<file path="src/rtl/mips_multicycle_ctrl_pkg.sv">
`default_nettype none
// +----------------------------------------------------------------------------+
// | Module : mips_multicycle_ctrl_pkg                                          |
// | Brief  : Shared MIPS control types: ALU operation class, opcodes, control  |
// |          FSM states and the datapath control word.                         |
// | Rev    : 1.0  initial release                                              |
// +----------------------------------------------------------------------------+
package mips_multicycle_ctrl_pkg;

  // Operation class handed to the ALU decoder.
  typedef enum logic [1:0] {
    ADD_Op    = 2'b00,
    SUB_Op    = 2'b01,
    R_Type_Op = 2'b10
  } alu_op_t;

  // Opcodes (instr[31:26]) that the control FSM implements.
  typedef enum logic [5:0] {
    RTYPE_Op = 6'b000000,
    J_Op     = 6'b000010,
    BEQ_Op   = 6'b000100,
    ADDI_Op  = 6'b001000,
    LW_Op    = 6'b100011,
    SW_Op    = 6'b101011
  } opcode_t;

  typedef enum logic [3:0] {
    RESET_S  = 4'd0,
    FETCH_S  = 4'd1,
    DECODE_S = 4'd2,
    MEMADR_S = 4'd3,
    MEMRD_S  = 4'd4,
    MEMWB_S  = 4'd5,
    MEMWR_S  = 4'd6,
    EXEC_S   = 4'd7,
    ALUWB_S  = 4'd8,
    BRANCH_S = 4'd9,
    ADDIEX_S = 4'd10,
    ADDIWB_S = 4'd11,
    JUMP_S   = 4'd12,
    ERR_S    = 4'd13
  } ctrl_state_t;

  // Raw per-state control word; pc_en is formed later from pc_write/branch.
  typedef struct packed {
    logic       pc_write;
    logic       branch;
    logic       i_or_d;
    logic       mem_write;
    logic       ir_write;
    logic       reg_dst;
    logic       mem_to_reg;
    logic       reg_write;
    logic       alu_src_a;
    logic [1:0] alu_src_b;
    logic [1:0] pc_src;
    alu_op_t    alu_op;
  } ctrl_word_t;

  // States that touch memory and may have to wait for it.
  function automatic logic is_wait_state(input ctrl_state_t s);
    return (s == FETCH_S) || (s == MEMRD_S) || (s == MEMWR_S);
  endfunction

endpackage
`default_nettype wire

</file>
<file path="src/rtl/mips_multicycle_ctrl_out_decode.sv">
`default_nettype none
// +----------------------------------------------------------------------------+
// | Module : mips_ctrl_out_decode                                              |
// | Brief  : Combinational state -> control word table of the multicycle MIPS  |
// |          control FSM. Any field not set for a state is 0.                  |
// | Ports  : i_state  current FSM state                                        |
// |          o_ctrl   decoded control word                                     |
// | Rev    : 1.0  initial release                                              |
// +----------------------------------------------------------------------------+
module mips_ctrl_out_decode
  import mips_multicycle_ctrl_pkg::*;
(
  input  ctrl_state_t i_state,
  output ctrl_word_t  o_ctrl
);

  always_comb begin
    o_ctrl = '0;
    case (i_state)
      FETCH_S: begin
        o_ctrl.ir_write  = 1'b1;
        o_ctrl.alu_src_b = 2'b01;
        o_ctrl.pc_write  = 1'b1;
      end
      DECODE_S: begin
        // Branch target PC+4 + (imm << 2) is precomputed here.
        o_ctrl.alu_src_b = 2'b11;
      end
      MEMADR_S, ADDIEX_S: begin
        o_ctrl.alu_src_a = 1'b1;
        o_ctrl.alu_src_b = 2'b10;
      end
      MEMRD_S: begin
        o_ctrl.i_or_d = 1'b1;
      end
      MEMWB_S: begin
        o_ctrl.mem_to_reg = 1'b1;
        o_ctrl.reg_write  = 1'b1;
      end
      MEMWR_S: begin
        o_ctrl.i_or_d    = 1'b1;
        o_ctrl.mem_write = 1'b1;
      end
      EXEC_S: begin
        o_ctrl.alu_src_a = 1'b1;
        o_ctrl.alu_op    = R_Type_Op;
      end
      ALUWB_S: begin
        o_ctrl.reg_dst   = 1'b1;
        o_ctrl.reg_write = 1'b1;
      end
      BRANCH_S: begin
        o_ctrl.alu_src_a = 1'b1;
        o_ctrl.alu_op    = SUB_Op;
        o_ctrl.pc_src    = 2'b01;
        o_ctrl.branch    = 1'b1;
      end
      ADDIWB_S: begin
        o_ctrl.reg_write = 1'b1;
      end
      JUMP_S: begin
        o_ctrl.pc_src   = 2'b10;
        o_ctrl.pc_write = 1'b1;
      end
      default: ;
    endcase
  end

endmodule
`default_nettype wire

</file>
<file path="src/rtl/mips_multicycle_ctrl.sv">
`default_nettype none
// +----------------------------------------------------------------------------+
// | Module : mips_multicycle_ctrl                                              |
// | Brief  : Main Moore control FSM of the multicycle MIPS core. Sequences     |
// |          FETCH/DECODE/EXECUTE/MEM/WB steps, drives datapath controls and   |
// |          alu_op, flags illegal opcodes and counts retired instructions.    |
// | Params : ERR_HALT  1: illegal opcode parks the FSM in ERR_S until reset    |
// |                    0: flag it and resume at FETCH_S                        |
// |          CNT_W     width of the retired-instruction counter                |
// | Macro  : MIPS_CTRL_MEM_WAIT_EN  FETCH/MEMRD/MEMWR wait for i_mem_ready     |
// | Ports  : clk, rst_n (async, active low); i_opcode, i_zero, i_mem_ready;    |
// |          o_pc_en .. o_alu_op datapath controls; o_illegal_op sticky flag;  |
// |          o_instr_cnt retired instruction count                             |
// | Rev    : 1.0  initial release                                              |
// +----------------------------------------------------------------------------+
module mips_multicycle_ctrl
  import mips_multicycle_ctrl_pkg::*;
#(
  parameter int ERR_HALT = 1,
  parameter int CNT_W    = 32
) (
  input  logic             clk,
  input  logic             rst_n,
  input  logic [5:0]       i_opcode,
  input  logic             i_zero,
  input  logic             i_mem_ready,
  output logic             o_pc_en,
  output logic             o_i_or_d,
  output logic             o_mem_write,
  output logic             o_ir_write,
  output logic             o_reg_dst,
  output logic             o_mem_to_reg,
  output logic             o_reg_write,
  output logic             o_alu_src_a,
  output logic [1:0]       o_alu_src_b,
  output logic [1:0]       o_pc_src,
  output alu_op_t          o_alu_op,
  output logic             o_illegal_op,
  output logic [CNT_W-1:0] o_instr_cnt
);

  localparam logic [CNT_W-1:0] c_cnt_one = {{(CNT_W-1){1'b0}}, 1'b1};

  ctrl_state_t      r_state;
  logic             r_illegal;
  logic [CNT_W-1:0] r_cnt;
  ctrl_word_t       w_ctrl;
  logic             w_mem_ok;
  logic             w_hold;

`ifdef MIPS_CTRL_MEM_WAIT_EN
  assign w_mem_ok = i_mem_ready;
`else
  logic w_unused_mem_ready;
  assign w_unused_mem_ready = i_mem_ready;
  assign w_mem_ok = 1'b1;
`endif

  // A memory state that has not seen mem_ready is stalled this cycle.
  assign w_hold = is_wait_state(r_state) && !w_mem_ok;

  always_ff @(posedge clk or negedge rst_n) begin
    if (!rst_n) begin
      r_state   <= RESET_S;
      r_illegal <= 1'b0;
      r_cnt     <= '0;
    end else begin
      case (r_state)
        RESET_S:  r_state <= FETCH_S;
        FETCH_S:  if (w_mem_ok) r_state <= DECODE_S;
        DECODE_S: begin
          case (i_opcode)
            LW_Op, SW_Op: r_state <= MEMADR_S;
            RTYPE_Op:     r_state <= EXEC_S;
            BEQ_Op:       r_state <= BRANCH_S;
            ADDI_Op:      r_state <= ADDIEX_S;
            J_Op:         r_state <= JUMP_S;
            default: begin
              r_state   <= ERR_S;
              r_illegal <= 1'b1;
            end
          endcase
        end
        MEMADR_S: r_state <= (i_opcode == LW_Op) ? MEMRD_S : MEMWR_S;
        MEMRD_S:  if (w_mem_ok) r_state <= MEMWB_S;
        MEMWR_S: begin
          if (w_mem_ok) begin
            r_state <= FETCH_S;
            r_cnt   <= r_cnt + c_cnt_one;
          end
        end
        // Final steps of an instruction: retire it on the way back to FETCH.
        MEMWB_S, ALUWB_S, ADDIWB_S, BRANCH_S, JUMP_S: begin
          r_state <= FETCH_S;
          r_cnt   <= r_cnt + c_cnt_one;
        end
        EXEC_S:   r_state <= ALUWB_S;
        ADDIEX_S: r_state <= ADDIWB_S;
        // PC was already bumped in FETCH, so resuming skips the bad word.
        ERR_S:    if (ERR_HALT == 0) r_state <= FETCH_S;
        default:  r_state <= RESET_S;
      endcase
    end
  end

  mips_ctrl_out_decode u_decode (
    .i_state (r_state),
    .o_ctrl  (w_ctrl)
  );

  // Write strobes fire only in the cycle the memory step completes.
  assign o_pc_en      = (w_ctrl.pc_write & ~w_hold) | (w_ctrl.branch & i_zero);
  assign o_ir_write   = w_ctrl.ir_write  & ~w_hold;
  assign o_mem_write  = w_ctrl.mem_write & ~w_hold;
  assign o_i_or_d     = w_ctrl.i_or_d;
  assign o_reg_dst    = w_ctrl.reg_dst;
  assign o_mem_to_reg = w_ctrl.mem_to_reg;
  assign o_reg_write  = w_ctrl.reg_write;
  assign o_alu_src_a  = w_ctrl.alu_src_a;
  assign o_alu_src_b  = w_ctrl.alu_src_b;
  assign o_pc_src     = w_ctrl.pc_src;
  assign o_alu_op     = w_ctrl.alu_op;
  assign o_illegal_op = r_illegal;
  assign o_instr_cnt  = r_cnt;

endmodule
`default_nettype wire

</file>
<file path="config.mk">
export PLATFORM = ihp-sg13g2
export DESIGN_NAME = mips_multicycle_ctrl
export DESIGN_NICKNAME = d
export VERILOG_FILES = /design/src/rtl/mips_multicycle_ctrl_pkg.sv /design/src/rtl/mips_multicycle_ctrl_out_decode.sv /design/src/rtl/mips_multicycle_ctrl.sv
export SDC_FILE = /design/constraint.sdc
export NUM_CORES = 1
export LEC_CHECK = 0
export BUFFER_PORTS_ARGS = -buffer_cell sg13g2_buf_2
export CELL_PAD_IN_SITES_DETAIL_PLACEMENT = 1
export CELL_PAD_IN_SITES_GLOBAL_PLACEMENT = 1
export CORE_ASPECT_RATIO = 0.75
export CORE_MARGIN = 20
export CORE_UTILIZATION = 46
export DETAILED_ROUTE_END_ITERATION = 8
export GPL_ROUTABILITY_DRIVEN = 0
export GPL_TIMING_DRIVEN = 0
export PLACE_DENSITY = 0.92
export SLEW_MARGIN = 30
export SYNTH_ARGS = -nofsm -noshare
export SYNTH_HDL_FRONTEND = slang
export SYNTH_SLANG_ARGS = --single-unit
</file>
<file path="constraint.sdc">
create_clock -name clk -period 2.45 [get_ports clk]
set_input_delay 0.1225 -clock clk [delete_from_list [all_inputs] [get_ports clk]]
set_output_delay 0.1225 -clock clk [all_outputs]
set_load 0.03 [all_outputs]
</file>
Yosys cells after proc, flatten, opt, wreduce, memory -nomap -nowiden
Cells that the tools add are included.
Widths: inputs -> output; s select.

word-level totals
  register bits = 37
  bits of input ports = 10
  output and inout bits = 47
  logic and storage cells = 52

operators by class
  add/subtract/negate cells = 1
  equal/unequal tests = 18
  multiplexer cells = 15
  bitwise operators = 3
  reduce and logical (&&, ||, !) cells = 12

operators by type and width
  operator               count
  $add 32x1->32 const B  1
  $pmux 4 s8             1
  $eq 4x4->1 const B     6
  $pmux 4 s5             1
  $eq 4x3->1 const B     4
  $eq 6x6->1 const B     2
  $reduce_or 6->1        2
  $mux 1                 9
  $eq 4x2->1 const B     2
  $pmux 2 s2             2
  $reduce_or 2->1        4
  $reduce_or 7->1        1
  $eq 6x2->1 const B     1
  $eq 6x3->1 const B     1
  $eq 6x4->1 const B     1
  $logic_not 6->1        1
  $pmux 2 s3             1
  $eq 4x1->1 const B     1
  $logic_not 4->1        1
  $reduce_or 4->1        1
  $reduce_or 3->1        1
  $mux 2                 1
  $reduce_and 2->1       1
  $and 1x1->1            1
  other kinds (2)        2

Depth between registers and ports, before layout
Gate-level depths: netlist of the first run.

  depth in word-level cells = 4
  depth in mapped cells = 7
  depth with buffers taken out = 5

By module
From an unflattened synthesis of the first run, not the netlist that was laid out.

unflattened totals
  cell total of the unflattened synthesis = 209
  area total of the unflattened synthesis = 3650.4 µm²

modules (own cells, without submodules)
  module                instances  cells an instance  area each (µm²)  seq. area each (µm²)
  mips_multicycle_ctrl  1          181                3380.1           1812.6
  mips_ctrl_out_decode  1          28                 270.3            0.0

Worst setup path before layout of the first run
No wires, ideal clock.

  path kind = reg-to-reg
  start = reg r_cnt[6], in the netlist o_instr_cnt[6]
  end = reg r_cnt[29], in the netlist o_instr_cnt[29]
  setup time = 0.126 ns
  arrival = 1.087 ns
  data required time = 2.324 ns
  path slack = 1.237 ns
  stages on the path, launching flop included = 7
  buffers on the path = 1
  period minus slack after synthesis = 1.213 ns
  cells stage by stage = dfrbpq_1 -> nand4_1 -> nor4_2 -> o21ai_1 -> buf_4 -> nor3_2 -> xor2_1

between the ends
  longest elaborated chain between the ends = 1

ends and longest elaborated chain
  item                    line                                                    text
  start, declared         mips_multicycle_ctrl.sv:46                              logic [CNT_W-1:0] r_cnt;
  start signal, assigned  mips_multicycle_ctrl.sv:89                              r_cnt <= r_cnt + c_cnt_one;
  start signal, assigned  mips_multicycle_ctrl.sv:95                              r_cnt <= r_cnt + c_cnt_one;
  $add 32x1->32           mips_multicycle_ctrl.sv:89, mips_multicycle_ctrl.sv:95

Every way passes these cells.
A chain may end at the register's enable or synchronous reset.

Worst setup path in the final report of the first run
  start = reg r_state[1]
  end = reg r_cnt[26], in the netlist o_instr_cnt[26]

between the ends
  longest elaborated chain between the ends = 2
  elaborated cells between the ends (all ways) = 7
  those cells by class = 6 x eq/ne; 1 x reduce/logical

ends and longest elaborated chain
  item                                             line                        text
  start, declared                                  mips_multicycle_ctrl.sv:44  ctrl_state_t r_state;
  start signal, assigned                           mips_multicycle_ctrl.sv:84  MEMADR_S: r_state <= (i_opcode == LW_Op) ? MEMRD_S : MEMWR_S;
  $eq 4x3->1 / $eq 4x4->1 (equally long branches)  mips_multicycle_ctrl.sv:68  case (r_state)
  $reduce_or 6->1 (no line) *                      n/a

Mark *: on every way between the ends. The rest lies on a longest branch, timed or not.

==> impl_metrics.env, run 1 <==
export IMPL_cts_root_buf="buf_4"
export IMPL_hp_class="in -> reg"
export IMPL_crit_fanout=8
export IMPL_initialDrtViolationCount=52
export IMPL_portBuffers=55
export IMPL_fin_crit_ns=1.77
export IMPL_slowest_stage="xnor2_1"
export IMPL_cp_num_buf_inv=4
export IMPL_final_util_pct=59.5
export IMPL_drive_gt1_share_pct=27.4
export IMPL_htreeDepth=3
export IMPL_grt_pass1_wl_mm=12.2
export IMPL_whs_ns=0.147
export IMPL_report_final_slew_viol_count=0
export IMPL_metal3_length_mm=3.35
export IMPL_required_ns=2.55
export IMPL_p_leak_nw=178
export IMPL_cts_buffers=9
export IMPL_final_area_sq_mm=0.00437
export IMPL_core_sq_mm=0.00734
export IMPL_final_cell_mix="buf_2 (56), dfrbpq_1 (37), xnor2_1 (24)"
export IMPL_dp_hpwl_mm=6.34
export IMPL_p_total_w=0.00182
export IMPL_grt_pass1_vias=1813
export IMPL_wirelength_metal2_mm=4.47
export IMPL_seq_power_share_pct=53.4
export IMPL_critPathMaxStageDelay_ns=0.25
export IMPL_cts_tree="built"
export IMPL_setup_tns_ns=0
export IMPL_cts_resized=0
export IMPL_status="finished, final reports clean"
export IMPL_hold_buffers=0
export IMPL_ys_types=28
export IMPL_rrSetupSlack_ns=0.68
export IMPL_maxCapViolCount=0
export IMPL_n_fill_cell=500
export IMPL_cp_top_family="buffers and inverters"
export IMPL_clock_latency_ns=0.23
export IMPL_syn_to_final_growth_pct=20.4
export IMPL_arrival_ns=1.86
export IMPL_netSwitchingFraction_pct=29.7
export IMPL_synth_avg_cell_area_sq_um=17.7
export IMPL_diodes=0
export IMPL_taps=0
export IMPL_drc=0
export IMPL_antenna_found_initial=0
export IMPL_dieArea_sq_mm=0.0167
export IMPL_ant_nets=0
export IMPL_vias=1676
export IMPL_postPlaceCellArea_sq_mm=0.00422
export IMPL_layout_worst_path_cycle_share_pct=72.1
export IMPL_wirelength_mm=7.88
export IMPL_power_internal_w=0.00128
export IMPL_rsz0062_at_grt="no"
export IMPL_drv_fanout=0
export IMPL_fin_nets=294
export IMPL_ir_drop_v=0.00299
export IMPL_syn_area_sq_mm=0.00363
export IMPL_io_pins=57
export IMPL_synth_seq_area_share_pct=50.0
export IMPL_finalSetupViolations=0
export IMPL_metal4_length_um=54
export IMPL_path_cells="buf_16, buf_1, xnor2_1, nor3_2, o21ai_1, buf_4, buf_1, nor3_2, xor2_1"
export IMPL_fp_dieW_um=143
export IMPL_setup_worst_path_end_class="register"
export IMPL_wl_per_cell_um=27.7
export IMPL_grt_usage_pct=6.69
export IMPL_avgViaCountPerCell=5.88
export IMPL_crit_type="reg -> reg"
export IMPL_finalHoldViolCount=0
export IMPL_ys_warn_count=1
export IMPL_clock_fmax_ghz=0.566
export IMPL_final_common_cell="buf_2"
export IMPL_comb_power_share_pct=31.7
export IMPL_slew_headroom_pct=90.3
export IMPL_synth_seq_cells=37
export IMPL_drt_pass1_iter_count=4
export IMPL_die_height_um=117
export IMPL_finClkSkew_ns=0.00341
export IMPL_postCtsSetupRepairBufs=0
export IMPL_clkSinkCount=37
export IMPL_power_density_mw_per_mm2=417
export IMPL_worst_setup_path_start_kind="register"
export IMPL_num_rows=19
export IMPL_power_switching_w=0.000542
export IMPL_grt_start_max_net_pins=9
export IMPL_syn_inst=205
export IMPL_clk_pin_slew_ns=0.04
export IMPL_clockBufferDepth=2
export IMPL_power_share_clock_pct=14.9
export IMPL_syn_num_nets=215
export IMPL_initial_core_util_pct=49.4
export IMPL_tightest_slew_ns=0.244
export IMPL_overflow=0
[final cells by class]
class	instances	area, sq um	share of cell area (%)
buffer	8	138	3.16
clock buffer	9	131	2.99
clock inverter	3	16.3	0.374
inverter	11	59.9	1.37
multi-input combinational	149	1610	37.0
sequential	37	1810	41.5
timing repair buffer	68	593	13.6
[tightest hold or removal path: stages]
cell,delay (ns)
buf_2,0.06
o21ai_1,0.09
nand2b_1,0.04
[stage by stage]
stage | instances | setup slack [ns]
4_1_cts | 285 | 0.669
3_3_place_gp | 260 | 1.18
2_1_floorplan | 205 | 1.24
6_report | 285 | 0.684
3_5_place_dp | 273 | 0.685
5_1_grt | 285 | 0.498
[power by group through the flow]
| stage | clock network, W | logic (W) | registers, W |
|---|---|---|---|
| after detailed placement | 0 | 0.000584 | 0.000981 |
| after CTS | 0.000280 | 0.000585 | 0.000973 |
| after global routing | 0.000301 | 0.000635 | 0.000979 |
| after floorplan | 0 | 0.000353 | 0.00101 |
| after global placement | 0 | 0.000554 | 0.000977 |
| final | 0.000271 | 0.000578 | 0.000972 |
[synth_stat cells]
library cell  instances  area share, %
a21o_1                1           0.35
buf_8                 2            1.3
and3_1                1           0.35
a21oi_1               6            1.5
a21oi_2               1           0.40
or4_1                 1           0.40
xor2_1               11            4.4
nor2_1               16            3.2
buf_16                1            1.3
o21ai_1               8            2.0
and2_1                4            1.0
nand4_1              11            3.3
nand2b_1              4            1.0
nor4_1                5            1.5
buf_4                 1           0.40
nor3_2                7            3.2
buf_1                 3           0.60
dfrbpq_1             37             50
buf_2                 1           0.25
mux2_1                1           0.50
and4_1                2           0.80
xnor2_1              24            9.6
inv_1                11            1.7
nand2_1              16            3.2
or2_1                 5            1.3
nor4_2                1           0.60
nand3_1              12            3.0
nor3_1               12            3.0
[state kept, by name, indices dropped and copies added (netlist names)]
name,cells
o_instr_cnt,32
r_state,4
o_illegal_op,1
[per-layer routing]
layer | track usage [%] | vias up | part of all wire, %
Metal1 | - | 883 | -
Metal2 | 17.4 | 775 | 57
Metal3 | 10.2 | 18 | 43
Metal4 | 0 | 0 | 0.69
Metal5 | 0 | - | 0
[cells by family (layout without fill, tap and decap cells)]
logic type,count (synthesis),after routing,share of synthesized area [%]
AO/OA/AOI/OAI,16,16,4.25
XOR/XNOR,35,35,14.0
buffers and inverters,19,99,5.46
flip-flops,37,37,50.0
multiplexers,1,1,0.501
AND/OR/NAND/NOR,97,97,25.8
[path summary, 6_finish.rpt]
check	cells after the start	start	to
max	9	r_state[1]	o_instr_cnt[26]
min	3	i_opcode[4]	o_illegal_op
max reg2reg	9	r_state[1]	o_instr_cnt[26]
min reg2reg	1	o_instr_cnt[31]	o_instr_cnt[31]
max in group asynchronous	4	rst_n	o_instr_cnt[12]
min in group asynchronous	2	rst_n	o_instr_cnt[30]
No activity file was read; power rests on OpenSTA's default activity.
==> inputs of run 2 (changes only) <==
--- a/config.mk
+++ b/config.mk
@@ -10,11 +10,11 @@
 export CELL_PAD_IN_SITES_GLOBAL_PLACEMENT = 1
 export CORE_ASPECT_RATIO = 0.75
 export CORE_MARGIN = 20
-export CORE_UTILIZATION = 46
+export CORE_UTILIZATION = 42
 export DETAILED_ROUTE_END_ITERATION = 8
 export GPL_ROUTABILITY_DRIVEN = 0
 export GPL_TIMING_DRIVEN = 0
-export PLACE_DENSITY = 0.92
+export PLACE_DENSITY = 0.86
 export SLEW_MARGIN = 30
 export SYNTH_ARGS = -nofsm -noshare
 export SYNTH_HDL_FRONTEND = slang
==> constraint.sdc (replaced) <==
create_clock -name clk -period 1.7 [get_ports clk]
set_input_delay 0.085 -clock clk [delete_from_list [all_inputs] [get_ports clk]]
set_output_delay 0.085 -clock clk [all_outputs]
set_load 0.03 [all_outputs]
==> run 2 against run 1 <==
Fmax grew 16%. Sequential power increased by 44%. Hold slack worse by 0.030 ns. Sequential cell count unchanged. Cell count increased by 0.35%. Largest cell class unchanged.
==> impl_metrics.env, run 2 (synthesis results as in run 1) <==
export IMPL_slowest_stage="dfrbpq_1"
export IMPL_cp_top_family="buffers and inverters"
export IMPL_finClkSkew_ns=0.00376
export IMPL_clkSinkCount=37
export IMPL_hp_class="in -> reg"
export IMPL_clock_fmax_ghz=0.657
export IMPL_antenna_found_initial=0
export IMPL_grt_start_max_net_pins=9
export IMPL_wirelength_mm=7.71
export IMPL_fin_nets=295
export IMPL_avgViaCountPerCell=5.72
export IMPL_io_pins=57
export IMPL_taps=0
export IMPL_r2r_start="r_state[1]"
export IMPL_crit_type="reg -> reg"
export IMPL_r2r_cells=9
export IMPL_finalHoldViolCount=0
export IMPL_cts_root_buf="buf_4"
export IMPL_ir_drop_v=0.00508
export IMPL_drive_gt1_share_pct=28.3
export IMPL_r2r_end="o_instr_cnt[7]"
export IMPL_dp_hpwl_mm=6.19
export IMPL_metal4_length_um=26
export IMPL_drt_pass1_iter_count=3
export IMPL_required_ns=1.80
export IMPL_largest_reg_flops=32
export IMPL_drc=0
export IMPL_n_fill_cell=567
export IMPL_portBuffers=55
export IMPL_initial_core_util_pct=44.8
export IMPL_grt_usage_pct=6.22
export IMPL_worst_setup_path_start_kind="register"
export IMPL_postPlaceCellArea_sq_mm=0.00422
export IMPL_die_height_um=120
export IMPL_dieArea_sq_mm=0.0177
export IMPL_hp_start="i_opcode[4]"
export IMPL_diodes=0
export IMPL_core_sq_mm=0.00809
export IMPL_tightest_slew_ns=0.242
export IMPL_crit_top_cell="xnor2_1"
export IMPL_report_final_slew_viol_count=0
export IMPL_finalSetupViolations=0
export IMPL_final_common_cell="buf_2"
export IMPL_critPathMaxStageDelay_ns=0.21
export IMPL_setup_worst_path_end_class="register"
export IMPL_path_cells="buf_16, buf_2, xnor2_1, or2_1, a21oi_2, buf_8, buf_1, nand3_1, xnor2_1"
export IMPL_num_rows=20
export IMPL_grt_pass1_wl_mm=12.1
export IMPL_holdPathStages=3
export IMPL_grt_pass1_vias=1796
export IMPL_status="finished, final reports clean"
export IMPL_fp_dieW_um=147
export IMPL_layout_worst_path_cycle_share_pct=89.6
export IMPL_power_density_mw_per_mm2=602
export IMPL_cts_buffers=9
export IMPL_clockBufferDepth=2
export IMPL_cts_tree="built"
export IMPL_final_cell_mix="buf_2 (59), dfrbpq_1 (37), xnor2_1 (24)"
export IMPL_p_leak_nw=225
export IMPL_htreeDepth=3
export IMPL_rsz0062_at_grt="no"
export IMPL_crit_fanout=8
export IMPL_clock_latency_ns=0.23
export IMPL_min_to="o_illegal_op"
export IMPL_final_area_sq_mm=0.00438
export IMPL_cp_num_buf_inv=4
export IMPL_final_util_pct=54.1
export IMPL_maxCapViolCount=0
export IMPL_wirelength_metal2_mm=4.30
export IMPL_fin_crit_ns=1.52
export IMPL_cp_depth=9
export IMPL_syn_to_final_growth_pct=20.8
export IMPL_clk_pin_slew_ns=0.04
export IMPL_vias=1635
export IMPL_wl_per_cell_um=27.0
export IMPL_hold_buffers=0
export IMPL_rrSetupSlack_ns=0.18
export IMPL_ant_nets=0
export IMPL_arrival_ns=1.63
export IMPL_drv_fanout=0
export IMPL_initialDrtViolationCount=48
export IMPL_slew_headroom_pct=90.3
export IMPL_overflow=0
export IMPL_metal3_length_mm=3.39
run 2: changes by cell type in the layout (fill, tap and decap cells not counted):
cell	change
buf_2	+3
buf_1	-2
run 2: worst max-delay path by stage:
stage	start	end	slack, ns
after floorplan	o_instr_cnt[6]	o_instr_cnt[29]	0.49
after global placement	o_instr_cnt[5]	o_instr_cnt[29]	0.42
after detailed placement	r_state[1]	o_instr_cnt[26]	-0.06
after CTS	r_state[1]	o_instr_cnt[26]	0.02
after global routing	r_state[1]	o_instr_cnt[7]	0.06
final	r_state[1]	o_instr_cnt[7]	0.18
run 2: metal layers:
layer   global-route usage (%)  share of wire, %  vias to the layer above
Metal1                       -                 -                      888
Metal2                    15.5                56                      738
Metal3                    10.1                44                        9
Metal4                       0              0.34                        0
Metal5                       0                 0                        -
run 2: layout make-up:
type / instances / area (sq um) / share of cell area (%)
Buffer: 8 / 138 / 3.15
Clock inverter: 3 / 16.3 / 0.373
Multi-Input combinational cell: 149 / 1610 / 36.9
Sequential cell: 37 / 1810 / 41.4
Clock buffer: 9 / 131 / 2.98
Inverter: 11 / 59.9 / 1.37
Timing Repair Buffer: 69 / 606 / 13.8
run 2: power breakdown:
group | switching [W] | internal, W | total (W)
clock | 0.000193 | 0.000199 | 0.000392
sequential | 0.0000778 | 0.00132 | 0.00140
combinational | 0.000507 | 0.000333 | 0.000840
run 2: metrics by stage:
step                      setup TNS, ns  hold slack [ns]  instances  worst slack [ns]  total power, W
after floorplan                       0            0.182        205             0.487         0.00196
after global placement                0            0.277        260             0.425         0.00221
after detailed placement         -0.349            0.283        273           -0.0564         0.00225
after CTS                             0            0.111        286            0.0245         0.00265
after global routing                  0            0.115        286            0.0553         0.00277
final                                 0            0.116        286             0.177         0.00263
run 2: what timing repair did:
| item | 4_1_cts | 5_1_grt |
|---|---|---|
| hold endpoints to repair | 0 | 0 |
| setup endpoints to repair | 9 | 13 |
| resized for setup | 0 | 3 |
| pin swaps | 1 | 0 |
| setup buffers | 1 | 0 |
run 2: worst register-to-register path, stage by stage, from the launching register on:
cell,delay (ns)
dfrbpq_1,0.21
buf_16,0.09
buf_2,0.12
xnor2_1,0.16
or2_1,0.17
a21oi_2,0.15
buf_8,0.11
buf_1,0.16
nand3_1,0.13
xnor2_1,0.11
